### src/rtl/program_loader_pkg.sv
// Shared definitions for the Aeolus writable program store: state encoding
// and default memory geometry.
package program_loader_pkg;

  localparam int DEFAULT_DEPTH = 16;
  localparam int DEFAULT_WIDTH = 4;
  localparam int CPU_ADDR_W    = 4;

  typedef enum logic [1:0] {
    RELEASE = 2'd0,
    RUN     = 2'd1,
    LOAD    = 2'd2,
    FULL    = 2'd3
  } state_t;

endpackage

### src/rtl/program_loader_edge_sync.sv
// Synchroniser for one asynchronous board input, with single-cycle rise and
// fall pulses derived from the synchronised level.
module edge_sync #(
  parameter int SYNC_STAGES = 2
) (
  input  logic clk,
  input  logic reset,
  input  logic async_in,
  output logic level,
  output logic rise,
  output logic fall
);

  logic [SYNC_STAGES-1:0] sync_q;
  logic                   prev_q;

  // Shift form keeps the chain legal even for a single stage.
  always_ff @(posedge clk) begin
    if (reset) begin
      sync_q <= '0;
      prev_q <= 1'b0;
    end else begin
      sync_q <= (sync_q << 1) | SYNC_STAGES'(async_in);
      prev_q <= sync_q[SYNC_STAGES-1];
    end
  end

  assign level = sync_q[SYNC_STAGES-1];
  assign rise  = level & ~prev_q;
  assign fall  = ~level & prev_q;

endmodule

### src/rtl/program_loader.sv
// Writable program store: loads instructions from switches in LOAD mode and
// serves registered PC fetches to the CPU in every mode.
module program_loader
  import program_loader_pkg::*;
#(
  parameter int DEPTH       = DEFAULT_DEPTH,
  parameter int WIDTH       = DEFAULT_WIDTH,
  parameter int SYNC_STAGES = 2
) (
  input  logic                  clk,
  input  logic                  reset,
  input  logic                  loadMode,
  input  logic                  writeStrobe,
  input  logic [WIDTH-1:0]      dataIn,
  input  logic [CPU_ADDR_W-1:0] addressIn,
  output logic [WIDTH-1:0]      dataOut,
  output logic                  cpuReset,
  output logic [CPU_ADDR_W-1:0] writeAddr,
  output logic                  full
);

  localparam int                ADDR_W    = $clog2(DEPTH);
  localparam logic [ADDR_W-1:0] LAST_ADDR = ADDR_W'(DEPTH - 1);

  logic load_level, load_rise, load_fall;
  logic strobe_level, strobe_rise, strobe_fall;
  logic unused_edges;

  state_t            state_q, state_d;
  logic [ADDR_W-1:0] write_addr_q;
  logic              full_q;
  logic              cpu_reset_q, cpu_reset_d;
  logic              do_write, last_write, enter_load;
  logic [ADDR_W-1:0] rd_addr;

  logic [WIDTH-1:0] mem [DEPTH] = '{default: '0};

  edge_sync #(.SYNC_STAGES(SYNC_STAGES)) u_load_sync (
    .clk      (clk),
    .reset    (reset),
    .async_in (loadMode),
    .level    (load_level),
    .rise     (load_rise),
    .fall     (load_fall)
  );

  edge_sync #(.SYNC_STAGES(SYNC_STAGES)) u_strobe_sync (
    .clk      (clk),
    .reset    (reset),
    .async_in (writeStrobe),
    .level    (strobe_level),
    .rise     (strobe_rise),
    .fall     (strobe_fall)
  );

  // Mode changes follow the synchronised level, so only strobe rises matter.
  assign unused_edges = ^{load_rise, load_fall, strobe_level, strobe_fall};

  always_ff @(posedge clk) begin
    if (reset) begin
      state_q      <= RELEASE;
      write_addr_q <= '0;
      full_q       <= 1'b0;
      cpu_reset_q  <= 1'b1;
    end else begin
      state_q     <= state_d;
      cpu_reset_q <= cpu_reset_d;
      if (enter_load) begin
        write_addr_q <= '0;
        full_q       <= 1'b0;
      end else if (do_write) begin
        write_addr_q <= last_write ? '0 : write_addr_q + 1'b1;
        if (last_write) full_q <= 1'b1;
      end
    end
  end

  always_comb begin
    state_d = state_q;
    case (state_q)
      RELEASE: state_d = RUN;
      RUN:     if (load_level) state_d = LOAD;
      LOAD: begin
        if (!load_level)
          state_d = RELEASE;
        else if (strobe_rise && write_addr_q == LAST_ADDR)
          state_d = FULL;
      end
      FULL:    if (!load_level) state_d = RELEASE;
      default: state_d = RELEASE;
    endcase
  end

  // cpuReset is registered from the next state so the CPU sees a clean level.
  always_comb begin
    do_write    = (state_q == LOAD) && strobe_rise;
    last_write  = do_write && (write_addr_q == LAST_ADDR);
    enter_load  = (state_q == RUN) && load_level;
    cpu_reset_d = (state_d != RUN);
  end

  always_ff @(posedge clk) begin
    if (do_write) mem[write_addr_q] <= dataIn;
  end

  assign rd_addr = ADDR_W'(addressIn);

  always_ff @(posedge clk) begin
    if (reset) dataOut <= '0;
    else       dataOut <= mem[rd_addr];
  end

  assign cpuReset  = cpu_reset_q;
  assign writeAddr = CPU_ADDR_W'(write_addr_q);
  assign full      = full_q;

endmodule

### config.mk
export PLATFORM = asap7
export DESIGN_NAME = program_loader
export DESIGN_NICKNAME = d
export VERILOG_FILES = /design/src/rtl/program_loader_pkg.sv /design/src/rtl/program_loader_edge_sync.sv /design/src/rtl/program_loader.sv
export SDC_FILE = /design/constraint.sdc
export NUM_CORES = 1
export LEC_CHECK = 0
export BUFFER_PORTS_ARGS = -buffer_cell BUFx3_ASAP7_75t_R
export CORE_ASPECT_RATIO = 1.25
export CORE_MARGIN = 1.5
export CORE_UTILIZATION = 65
export CORNER = BC
export CTS_BUF_LIST = BUFx2_ASAP7_75t_R BUFx4_ASAP7_75t_R BUFx8_ASAP7_75t_R
export DETAILED_ROUTE_END_ITERATION = 7
export PLACE_DENSITY = 0.9
export SLEW_MARGIN = 5
export SYNTH_ARGS = -nofsm -noshare
export SYNTH_HDL_FRONTEND = slang
export SYNTH_SLANG_ARGS = --single-unit
### constraint.sdc
# times in ps, capacitances in fF
create_clock -name clk -period 300 [get_ports clk]
set_input_delay 45 -clock clk [delete_from_list [all_inputs] [get_ports clk]]
set_output_delay 45 -clock clk [all_outputs]
set_load 2 [all_outputs]
==> results of run 1 <==
[routing by layer]
layer  track usage  vias up  wire length [um]
M7               0        -                 0
M6               0        0                 0
M5         0.02722        0                28
M4         0.01736       30                85
M3          0.1685      200               457
M2          0.1777     1803               347
M1               -     1342                 -
[registers in the layout (all words and copies together), names as in the netlist]
signal,count
dataOut,4
mem,64
writeAddr,4
u_load_sync.sync_q,2
full,1
state_q,2
u_strobe_sync.prev_q,1
cpuReset,1
u_strobe_sync.sync_q,2
[per-stage QoR]
stage / utilization / hold slack (ps) / instance area (um^2) / cells / worst slack [ps]
floorplan: - / 32.71 / 53.10 / 396 / 118.1
global placement: 0.6961 / 32.98 / 54.44 / 457 / 92.79
detailed placement: 0.6961 / 33.51 / 54.44 / 457 / 89.68
CTS: 0.7133 / 2.758 / 55.78 / 473 / 86.29
global route: 0.7133 / 0.3268 / 55.78 / 473 / 77.73
finish: 0.7133 / 2.340 / 55.78 / 473 / 84.85
[cell families after synthesis]
| kind of cell | share of synthesized area |
|---|---|
| compound gates | 0.2389 |
| buf+inv | 0.06727 |
| flops | 0.4448 |
| simple gates | 0.2490 |
[critical path, delay by kind of cell, from the launching register on]
family   cells  cell delay, ps
flops        1              68
buf+inv      2              53
[area by class of cell]
type | instances | area [um^2]
fill | 394 | 22.42
multi-input combinational | 263 | 25.91
tap | 72 | 2.100
clock buffer | 10 | 0.8311
sequential | 81 | 23.62
timing repair buffer | 22 | 1.925
clock inverter | 6 | 0.5103
inverter | 19 | 0.8894
[where the power goes]
part | internal, uW | leakage (uW) | total, uW | switching, uW
clock network | 68.9 | 0.000919 | 222 | 153
logic | 28.5 | 0.0220 | 58.5 | 30.0
registers | 410 | 0.0128 | 412 | 2.78
total | 507 | 0.0357 | 693 | 186
[placed cells by master, fill, tap and decap left out, types with 2 or more instances in the layout]
| master | synthesis | routed |
|---|---|---|
| INVx1 | 16 | 16 |
| INVx3 | 1 | 2 |
| AO221x1 | 5 | 5 |
| INVx4 | 0 | 2 |
| AND3x1 | 6 | 6 |
| OR2x2 | 2 | 2 |
| DFFHQNx1 | 81 | 81 |
| AND5x2 | 3 | 3 |
| OR5x1 | 5 | 5 |
| BUFx2 | 22 | 9 |
| AO222x2 | 3 | 3 |
| AOI21x1 | 2 | 2 |
| INVx2 | 2 | 3 |
| AND4x2 | 5 | 5 |
| OAI21x1 | 12 | 12 |
| NAND2x1 | 35 | 35 |
| OR3x1 | 2 | 2 |
| INVx5 | 0 | 2 |
| AO21x1 | 57 | 57 |
| AO21x2 | 12 | 12 |
| BUFx3 | 7 | 22 |
| OA21x2 | 22 | 22 |
| OR4x1 | 2 | 2 |
| AO22x1 | 4 | 4 |
| NOR2x1 | 40 | 40 |
| OA211x2 | 2 | 2 |
| OAI22x1 | 4 | 4 |
| AND2x2 | 38 | 38 |
[worst max path at each step]
| stage | startpoint | endpoint | slack, ps | cells past startpoint |
|---|---|---|---|---|
| 6_report | writeAddr[0] | writeAddr[0] | 85 | 2 |
| 2_1_floorplan | state_q[0] | mem[15][0] | 118 | 6 |
| 3_3_place_gp | addressIn[0] | dataOut[1] | 93 | 7 |
| 3_5_place_dp | addressIn[0] | dataOut[1] | 90 | 7 |
| 4_1_cts | writeAddr[0] | writeAddr[0] | 86 | 2 |
| 5_1_grt | writeAddr[0] | writeAddr[0] | 78 | 2 |
[synthesized netlist by cell type, types with 3 or more instances]
library cell | n | area share
AND2x2 | 38 | 0.063
AND3x1 | 6 | 0.0099
AND4x2 | 5 | 0.011
AND5x2 | 3 | 0.016
AO21x1 | 57 | 0.094
AO21x2 | 12 | 0.023
AO221x1 | 5 | 0.014
AO222x2 | 3 | 0.0099
AO22x1 | 4 | 0.0099
BUFx2 | 22 | 0.030
BUFx3 | 7 | 0.012
DFFHQNx1 | 81 | 0.44
INVx1 | 16 | 0.013
NAND2x1 | 35 | 0.058
NOR2x1 | 40 | 0.066
OA21x2 | 22 | 0.042
OAI21x1 | 12 | 0.026
OAI22x1 | 4 | 0.011
OR5x1 | 5 | 0.011
==> results by group, run 1 <==
Finish
  • Synth-to-layout area growth: 5.053%
  • Antenna Cells: 0
  • Share of cells above drive strength 1: 0.3192
  • Post-layout net count: 408

Routing
  • Pre-antenna DRT Iters: 4
  • Vias per Instance: 7.135
  • DR iter-0 viols: 105
  • DRC: 0
  • Final ANT Viol Nets: 0
  • DR vias: 3,375
  • Routed wire length: 919 um
  • Avg WL per Cell: 1.943 um

Timing
  • Final setup violation count: 0
  • Setup tns final: 0 ps
  • Worst Max-Slew Pin Slew: 74.27 ps
  • Slew Viols, Final: 0
  • Fin crit period: 215.1 ps
  • Unrepaired setup endpoints after global routing: false
  • Final period util: 0.7172
  • Relative slew slack: 0.7679
  • FMAX: 4648 MHz
  • Final Hold Fails: 0
  • Max Clock Skew: about 5 ps

Setup path
  • WS Path Type: flip-flop to primary output
  • Worst setup SP type: flip-flop
  • R2r startpoint: state_q[0]
  • R2r endpoint: mem[15][3]
  • Cell Chain, Critical Path: INVx1, BUFx3
  • Slowest Stage Delay on Critical Path: about 68 ps
  • CP Max Fanout: 11
  • CP required: around 260 ps
  • FF-to-FF setup slack: 95 ps
  • Worst R2R Path Depth: 5
  • Slowest CP cell: DFFHQNx1
  • CP endpoint kind: primary output
  • Arrival time of the worst setup path: 170 ps

CTS
  • Clock Sinks: 81
  • Latest clock arrival within the worst-skew pair: 49 ps
  • Total clock buffers created by CTS: 9
  • Clock root cell: BUFx2
  • Post_cts resized: 0
  • Clock slew at reported path FFs: 32 ps
  • Hold_buf cts: 0
  • H-tree depth: 3
  • CTS Buffer Depth: 2
  • CTS tree: built
  • Setup bufs post-CTS: 0

Global route
  • Global-route wire length before repair: 1.495 mm
  • Total track usage: 0.08050
  • Vias in the first global route: 3,097
  • Pin count of the biggest net entering global routing: 34
  • Gr ovfl total: 0

Synth
  • Yosys warnings: 1
  • Synth async-reset ratio: 0
  • Main flop type after synthesis: DFFHQNx1
  • Cell count after synthesis: 396
  • Seq/Total Area, Yosys: 0.4448
  • Syn Nets: 408
  • Synthesized area: 53.10 um^2
  • Distinct cells, synth: 31
  • Yosys reg bits: roughly 80
  • Mean post-synth cell area: 0.1341 um^2

Hold path
  • Hold Path Depth: 2
  • Min-Delay Startpoint: reset
  • Worst Hold Path EP: u_strobe_sync.sync_q[1]
  • Min-delay worst type: input port to flip-flop

Power
  • Pleak: 0.03572 uW
  • Max rail drop VDD: 0.003297 V
  • Pwr Density: 12,420 nW/um^2
  • Total power draw: 692.7 uW

Place
  • I/O Buffers: 21
  • Post-DP HPWL: 658.5 um
  • Placer Congestion: 0.5851

Flow run
  • Max-cap violation count: 0

Floorplanning
  • Die H: 13.11 um
  • Core area: 78.21 um^2
  • Chip width: 11.08 um
  • DIE AREA: roughly 150 um^2
  • Initial Util: 0.6790
  • I/O pin total: 22
  • Row count: 36

Run status
  • Status: completed
No activity file was read; power rests on OpenSTA's default activity.
==> inputs of run 2 (changes only) <==
Settings changed: ABC_AREA from default to 1, CORE_UTILIZATION 65 to 63, PLACE_DENSITY 0.9 to 0.87.
Clock period 300 ps to 230 ps, I/O delays scaled along.
==> run 2 against run 1 <==
Compared with the run above:
- combinational power is 56% higher
- synthesized cell count is 28% higher
- cell area is 23% higher
- sequential power is 30% higher
- sequential share of layout area is 8.0 points lower
- critical path depth is 5 higher
- flip-flop and latch count stayed put
- count of clock-buffer cells in the layout is 4 higher
- critical endpoint is now mem[9][1]
==> results by group, run 2 <==
Run status
  • Status: completed (unchanged)

Floorplanning
  • Chip width: 12.06 um (was 11.08 um)
  • Core area: 99.83 um^2 (was 78.21 um^2)
  • Initial Util: 0.6482 (was 0.6790)
  • Row count: 41 (was 36)
  • Die H: 14.33 um (was 13.11 um)
  • DIE AREA: 172.9 um^2 (was 145.3 um^2)
  • I/O pin total: 22 (unchanged)

Flow run
  • Max-cap violation count: 0 (unchanged)

Setup path
  • WS Path Type: flip-flop to flip-flop (was flip-flop to primary output)
  • Most frequent CP cell: NAND2x2
  • Arrival time of the worst setup path: 231 ps (was 170 ps)
  • Slowest Stage Delay on Critical Path: 53 ps (was 68 ps)
  • CP endpoint kind: flip-flop (was primary output)
  • CP Max Fanout: 16 (was 11)
  • Slowest CP cell: DFFHQNx1 (unchanged)
  • Cell Chain, Critical Path: INVx4, NAND2x2, NOR2x2, AND3x1, BUFx3, NAND3x1, NAND2x2 (was INVx1, BUFx3)
  • Worst setup SP type: flip-flop (unchanged)
  • CP required: 269 ps (was 255 ps)

CTS
  • CTS tree: built (unchanged)
  • CTS Buffer Depth: 2 (unchanged)
  • Clock slew at reported path FFs: 18 ps (was 32 ps)
  • H-tree depth: 3 (unchanged)
  • Hold_buf cts: 3 (was 0)
  • Latest clock arrival within the worst-skew pair: 47 ps (was 49 ps)
  • Setup bufs post-CTS: 0 (unchanged)
  • Total clock buffers created by CTS: 9 (unchanged)
  • Clock Sinks: 81 (unchanged)
  • Clock root cell: BUFx4 (was BUFx2)
  • Post_cts resized: 0 (unchanged)

Synth
  • Seq/Total Area, Yosys: 0.3650 (was 0.4448)
  • Main combinational cell family by area after synthesis: simple AND/OR/NAND/NOR gates (unchanged)
  • Cell count after synthesis: 507 (was 396)
  • Most frequent cell after synthesis: DFFHQNx1 (unchanged)
  • Yosys warnings: 1 (unchanged)
  • Yosys top cell area share: 0.3650 (was 0.4448)
  • Yosys top cell by area: DFFHQNx1 (unchanged)
  • Compound-cell area share of the yosys netlist: 0.2400 (was 0.2389)
  • Synthesized area: 64.71 um^2 (was 53.10 um^2)
  • Xor/xnor cell area share of the yosys netlist: 0.002479 (was 0)
  • Syn Nets: 519 (was 408)
  • Simple-gate share of the synthesized area: 0.3064 (was 0.2490)
  • Adder-Cell Fraction of Synth Area: 0 (unchanged)
  • Mean post-synth cell area: 0.1276 um^2 (was 0.1341 um^2)
  • Distinct cells, synth: 26 (was 31)
  • Top area cells in the synthesized netlist: DFFHQNx1 (37%), AOI21x1 (9.2%), NOR2x1 (8.1%) (was DFFHQNx1 (44%), AO21x1 (9.4%), NOR2x1 (6.6%))
  • Synth async-reset ratio: 0 (unchanged)
  • Main flop type after synthesis: DFFHQNx1 (unchanged)
  • Yosys reg bits: 81 (unchanged)
  • Synth top cells by count: DFFHQNx1 (81), NOR2x1 (60), NAND2x1 (52) (was DFFHQNx1 (81), AO21x1 (57), NOR2x1 (40))

Routing
  • Vias per Instance: 6.864 (was 7.135)
  • Routed wire length: 1.182 mm (was 919 um)
  • Avg WL per Cell: 1.941 um (was 1.943 um)
  • DR vias: 4,180 (was 3,375)
  • Pre-antenna DRT Iters: 3 (was 4)
  • DRC: 0 (unchanged)
  • DR iter-0 viols: 81 (was 105)
  • Final ANT Viol Nets: 0 (unchanged)

Place
  • Post-DP HPWL: 863.8 um (was 658.5 um)
  • Placer Congestion: 0.5856 (was 0.5851)
  • I/O Buffers: 21 (unchanged)

Global route
  • Pin count of the biggest net entering global routing: 38 (was 34)
  • Global-route wire length before repair: 1.911 mm (was 1.495 mm)
  • Gr ovfl total: 0 (unchanged)
  • Vias in the first global route: 3,957 (was 3,097)
  • Total track usage: 0.08506 (was 0.08050)

Power
  • Max rail drop VDD: 0.005418 V (was 0.003297 V)
  • Pwr Density: 13,930 nW/um^2 (was 12,420 nW/um^2)
  • Pleak: 0.04271 uW (was 0.03572 uW)
  • Switching power: 242.4 uW (was 185.6 uW)
  • Clock network power share: 0.346 (was 0.320)
  • Sw Share: 0.2528 (was 0.2679)
  • Comb power frac: 0.095 (was 0.084)
  • Internal power: 716.4 uW (was 507.1 uW)
  • Sequential share of power: 0.559 (was 0.595)

Finish
  • Most frequent cells in the layout: DFFHQNx1 (81), NOR2x1 (60), NAND2x1 (52), AOI21x1 (51), INVx1 (47) (was DFFHQNx1 (81), AO21x1 (57), NOR2x1 (40), AND2x2 (38), NAND2x1 (35))
  • Number of flip-flops in the largest register: 64 (unchanged)
  • Synth-to-layout area growth: 6.354% (was 5.053%)
  • Commonest non-fill, non-tap cell in the layout: DFFHQNx1 (unchanged)
  • Post-layout net count: 534 (was 408)
  • Share of cells above drive strength 1: 0.2467 (was 0.3192)
  • Antenna Cells: 0 (unchanged)
  • Largest reg by FF count: mem (unchanged)
  • Filler Cell Count: 514 (was 394)

Timing
  • Fin crit period: 192.2 ps
  • Slew Viols, Final: 0 (unchanged)
  • Unrepaired setup endpoints after global routing: false (unchanged)
  • Final setup violation count: 0 (unchanged)
  • FMAX: 5204 MHz
  • Final Hold Fails: 0 (unchanged)
  • Max Clock Skew: 2.487 ps (was 4.859 ps)
  • Final hold slack: 8.163 ps (was 2.340 ps)
  • Relative slew slack: 0.6380 (was 0.7679)
  • Final period util: 0.8354
  • Worst Max-Slew Pin Slew: 115.8 ps (was 74.27 ps)
  • Setup tns final: 0 ps (unchanged)

Hold path
  • Min-delay worst type: input port to flip-flop (unchanged)
run 2: critical path: cells and delay by family, from the launching register on:
kind,cells,cell delay (ps)
simple gates,5,77
flops,1,53
buf+inv,2,46
run 2: path summary, 6_finish.rpt:
kind | start | endpoint | slack [ps] | depth (start not counted)
max | state_q[1] | mem[9][1] | 38 | 7
max reg2reg | state_q[1] | mem[9][1] | 38 | 7
min | writeStrobe | u_strobe_sync.sync_q[0] | 8 | 3
min reg2reg | u_load_sync.sync_q[0] | u_load_sync.sync_q[1] | 34 | 1
run 2: kinds of logic (layout without fill, tap and decap cells):
| kind of cell | Yosys count | after routing |
|---|---|---|
| AO/OA/AOI/OAI | 140 | 140 |
| buffers and inverters | 86 | 106 |
| XOR/XNOR | 1 | 1 |
| AND/OR/NAND/NOR | 199 | 199 |
| flip-flops | 81 | 81 |
run 2: cell type report:
type,instances,area (um^2),area share
clock inverters,2,0.1458,0.002119
inverters,54,2.493,0.03623
repair buffers,36,3.164,0.04597
well taps,82,2.391,0.03475
clock buffers,14,1.487,0.02161
flip-flops and latches,81,23.62,0.3432
multi-input cells,340,35.52,0.5161
run 2: power groups by stage:
stage	combinational [uW]	sequential [uW]	clock, uW
after CTS	91.0	537	332
after floorplan	75.1	557	0
after global placement	89.1	557	0
after detailed placement	89.8	557	0
after global routing	94.7	536	346
final	91.0	536	331
run 2: metrics by stage:
step                area [um^2]  setup WS, ps  std cells  utilization  total power, uW
finish                    68.82         37.85        609       0.6894            958.8
detailed placement        66.97         39.85        590       0.6708            646.9
global route              68.82         30.47        609       0.6894            976.9
floorplan                 64.71         52.72        507            -            631.8
global placement          66.97         43.78        590       0.6708            646.1
CTS                       68.82         40.55        609       0.6894            959.6
run 2: layer usage:
| metal | vias to the layer above | routed length [um] | track usage |
|---|---|---|---|
| M4 | 24 | 106 | 0.02063 |
| M3 | 208 | 634 | 0.1867 |
| M1 | 1675 | - | - |
| M5 | 0 | 23 | 0.02370 |
| M2 | 2273 | 417 | 0.1795 |
| M7 | - | 0 | 0 |
| M6 | 0 | 0 | 0 |
==> inputs of run 3 (changes only) <==
Settings changed: ABC_AREA 1 to 0, CORE_UTILIZATION 63 to 62.
Clock period 230 ps to 180 ps, I/O delays scaled along.
==> run 3 against run 2 <==
Compared with the run above:
- the run now ends with setup timing unresolved
- maximum frequency is 5.6% higher
- largest cell class unchanged
- register-to-register slack lost 40 ps
- routed wire length is 18% lower
- die area down 13%
- via count is 14% lower
- combinational power grew 18%
- flip-flop and latch count unchanged
- utilization increased by 3.8 points
- non-clock buffer count up 23
==> results by group, run 3 (synthesis results as in run 1) <==
Setup path
  • CP endpoint kind: flip-flop (unchanged)
  • Worst setup SP type: flip-flop (unchanged)
  • Arrival time of the worst setup path: 221 ps (was 231 ps)
  • WS Path Type: flip-flop to flip-flop (unchanged)
  • CP Max Fanout: 8 (was 16)
  • CP required: 219 ps (was 269 ps)

Place
  • Post-DP HPWL: 670.6 um (was 863.8 um)
  • Post-Place Cells: 481 (was 590)
  • Placer Congestion: 0.5587 (was 0.5856)
  • I/O Buffers: 21 (unchanged)

Power
  • Max rail drop VDD: 0.005382 V (was 0.005418 V)
  • Pleak: 0.04166 uW (was 0.04271 uW)
  • Pwr Density: 18,540 nW/um^2 (was 13,930 nW/um^2)

Timing
  • Fin crit period: 181.9 ps (was 192.2 ps)
  • Final hold slack: 6.104 ps (was 8.163 ps)
  • Final period util: 1.011 (was 0.8354)
  • Worst Max-Slew Pin Slew: 41.18 ps (was 115.8 ps)
  • FMAX: 5497 MHz (was 5204 MHz)
  • Setup ws final: -1.916 ps (was 37.85 ps)
  • Slew Viols, Final: 0 (unchanged)
  • Final setup violation count: 9 (was 0)
  • Final Hold Fails: 0 (unchanged)
  • Setup tns final: -6.738 ps (was 0 ps)
  • Unrepaired setup endpoints after global routing: true (was false)
  • Relative slew slack: 0.8713 (was 0.6380)
  • Max Clock Skew: 4.261 ps (was 2.487 ps)

Routing
  • Routed M2 length: 358 um (was 417 um)
  • M3 Routed Length: 507 um (was 634 um)
  • Pre-antenna DRT Iters: 4 (was 3)
  • Routed wire length: 974 um (was 1.182 mm)
  • Vias per Instance: 7.037 (was 6.864)
  • Final ANT Viol Nets: 0 (unchanged)
  • Avg WL per Cell: 1.910 um (was 1.941 um)
  • DR iter-0 viols: 80 (was 81)
  • Routed wl M4: 77 um (was 106 um)
  • DR vias: 3,589 (was 4,180)
  • DRC: 0 (unchanged)

CTS
  • CTS tree: built (unchanged)
  • Clock slew at reported path FFs: 26 ps (was 18 ps)
  • Total clock buffers created by CTS: 9 (unchanged)
  • Clock root cell: BUFx2 (was BUFx4)
  • CTS Buffer Depth: 2 (unchanged)
  • Latest clock arrival within the worst-skew pair: 47 ps (about the same)
  • H-tree depth: 3 (unchanged)
  • Clock Sinks: 81 (unchanged)

Global route
  • Vias in the first global route: 3,238 (was 3,957)
  • Global-route wire length before repair: 1.538 mm (was 1.911 mm)
  • Gr ovfl total: 0 (unchanged)
  • Pin count of the biggest net entering global routing: 29 (was 38)
  • Total track usage: 0.07956 (was 0.08506)

Floorplanning
  • Initial Util: 0.6433 (was 0.6482)
  • Chip width: 11.28 um (was 12.06 um)
  • Row count: 37 (was 41)
  • DIE AREA: 150.5 um^2 (was 172.9 um^2)
  • Die H: 13.35 um (was 14.33 um)
  • Core area: 82.54 um^2 (was 99.83 um^2)
  • I/O pin total: 22 (unchanged)

Finish
  • Largest reg by FF count: mem (unchanged)
  • Post-layout net count: 446 (was 534)
  • Filler Cell Count: 433 (was 514)
  • Number of flip-flops in the largest register: 64 (unchanged)
  • Non-Filler Instances: 510 (was 609)
  • Antenna Cells: 0 (unchanged)
  • Commonest non-fill, non-tap cell in the layout: DFFHQNx1 (unchanged)
  • Most frequent cells in the layout: DFFHQNx1 (79), AO21x1 (57), BUFx3 (41), NOR2x1 (40), AND2x2 (38) (was DFFHQNx1 (81), NOR2x1 (60), NAND2x1 (52), AOI21x1 (51), INVx1 (47))
  • Share of cells above drive strength 1: 0.4014 (was 0.2467)
  • Synth-to-layout area growth: 12.99% (was 6.354%)

Flow run
  • Max-cap violation count: 0 (unchanged)

Hold path
  • Min-delay worst type: input port to flip-flop (unchanged)

Run status
  • Failing checks: setup timing
  • Status: finished with violations (was completed)
run 3: path summary, 6_finish.rpt:
kind	start	endpoint	slack, ps	cells past startpoint
worst max-delay path	u_strobe_sync.prev_q	mem[14][1]	-2	6
worst min-delay path	dataIn[1]	mem[3][1]	6	2
worst max register to register	u_strobe_sync.prev_q	mem[14][1]	-2	6
worst min register to register	u_load_sync.sync_q[0]	u_load_sync.sync_q[1]	34	1
run 3: metrics by stage:
stage	power, uW	setup WS (ps)	cell area [um^2]	util
global route	1139	-5.840	60.00	0.7269
CTS	1111	-5.239	58.55	0.7094
global placement	815.4	-5.754	57.07	0.6914
detailed placement	815.8	-9.533	57.07	0.6914
floorplan	792.0	0.6338	53.16	-
finish	1112	-1.916	60.00	0.7269
run 3: final cells by class:
| cell class | count | area [um^2] | area share |
|---|---|---|---|
| inverter | 19 | 0.8894 | 0.01482 |
| sequential | 81 | 23.65 | 0.3942 |
| clock inverter | 1 | 0.05832 | 0.0009721 |
| multi-input combinational | 264 | 26.56 | 0.4428 |
| timing repair buffer | 59 | 5.701 | 0.09502 |
| clock buffer | 12 | 0.9769 | 0.01628 |
| tap | 74 | 2.158 | 0.03597 |
run 3: what timing repair did:
item                                    in CTS  in global routing
setup buffers                                0                  8
gates resized for setup                      1                 12
pin swaps                                    6                  7
hold endpoints to repair                     5                  1
hold buffers                                 6                  1
cloned                                       0                  1
endpoints found under the setup margin      39                 68
run 3: report_power, final:
| group | switching, uW | internal, uW | leakage, uW |
|---|---|---|---|
| logic | 53.3 | 53.7 | 0.0281 |
| clock network | 212 | 107 | 0.000663 |
| registers | 3.96 | 682 | 0.0129 |
| total | 269 | 843 | 0.0417 |
run 3: metal layers:
metal  GRT usage  up-vias  part of all wire
M1             -     1418                 -
M2        0.1742     1934              0.37
M3        0.1626      207              0.52
M4       0.01984       30             0.079
M5       0.03013        0             0.032
M6             0        0                 0
M7             0        -                 0
run 3: worst max-delay path, stage by stage (launching register included):
cell and delay [ps]:
DFFHQNx1 48, INVx1 8, OR4x1 36, OR5x1 35, BUFx6f 19, NAND2x1 9, OA21x2 17
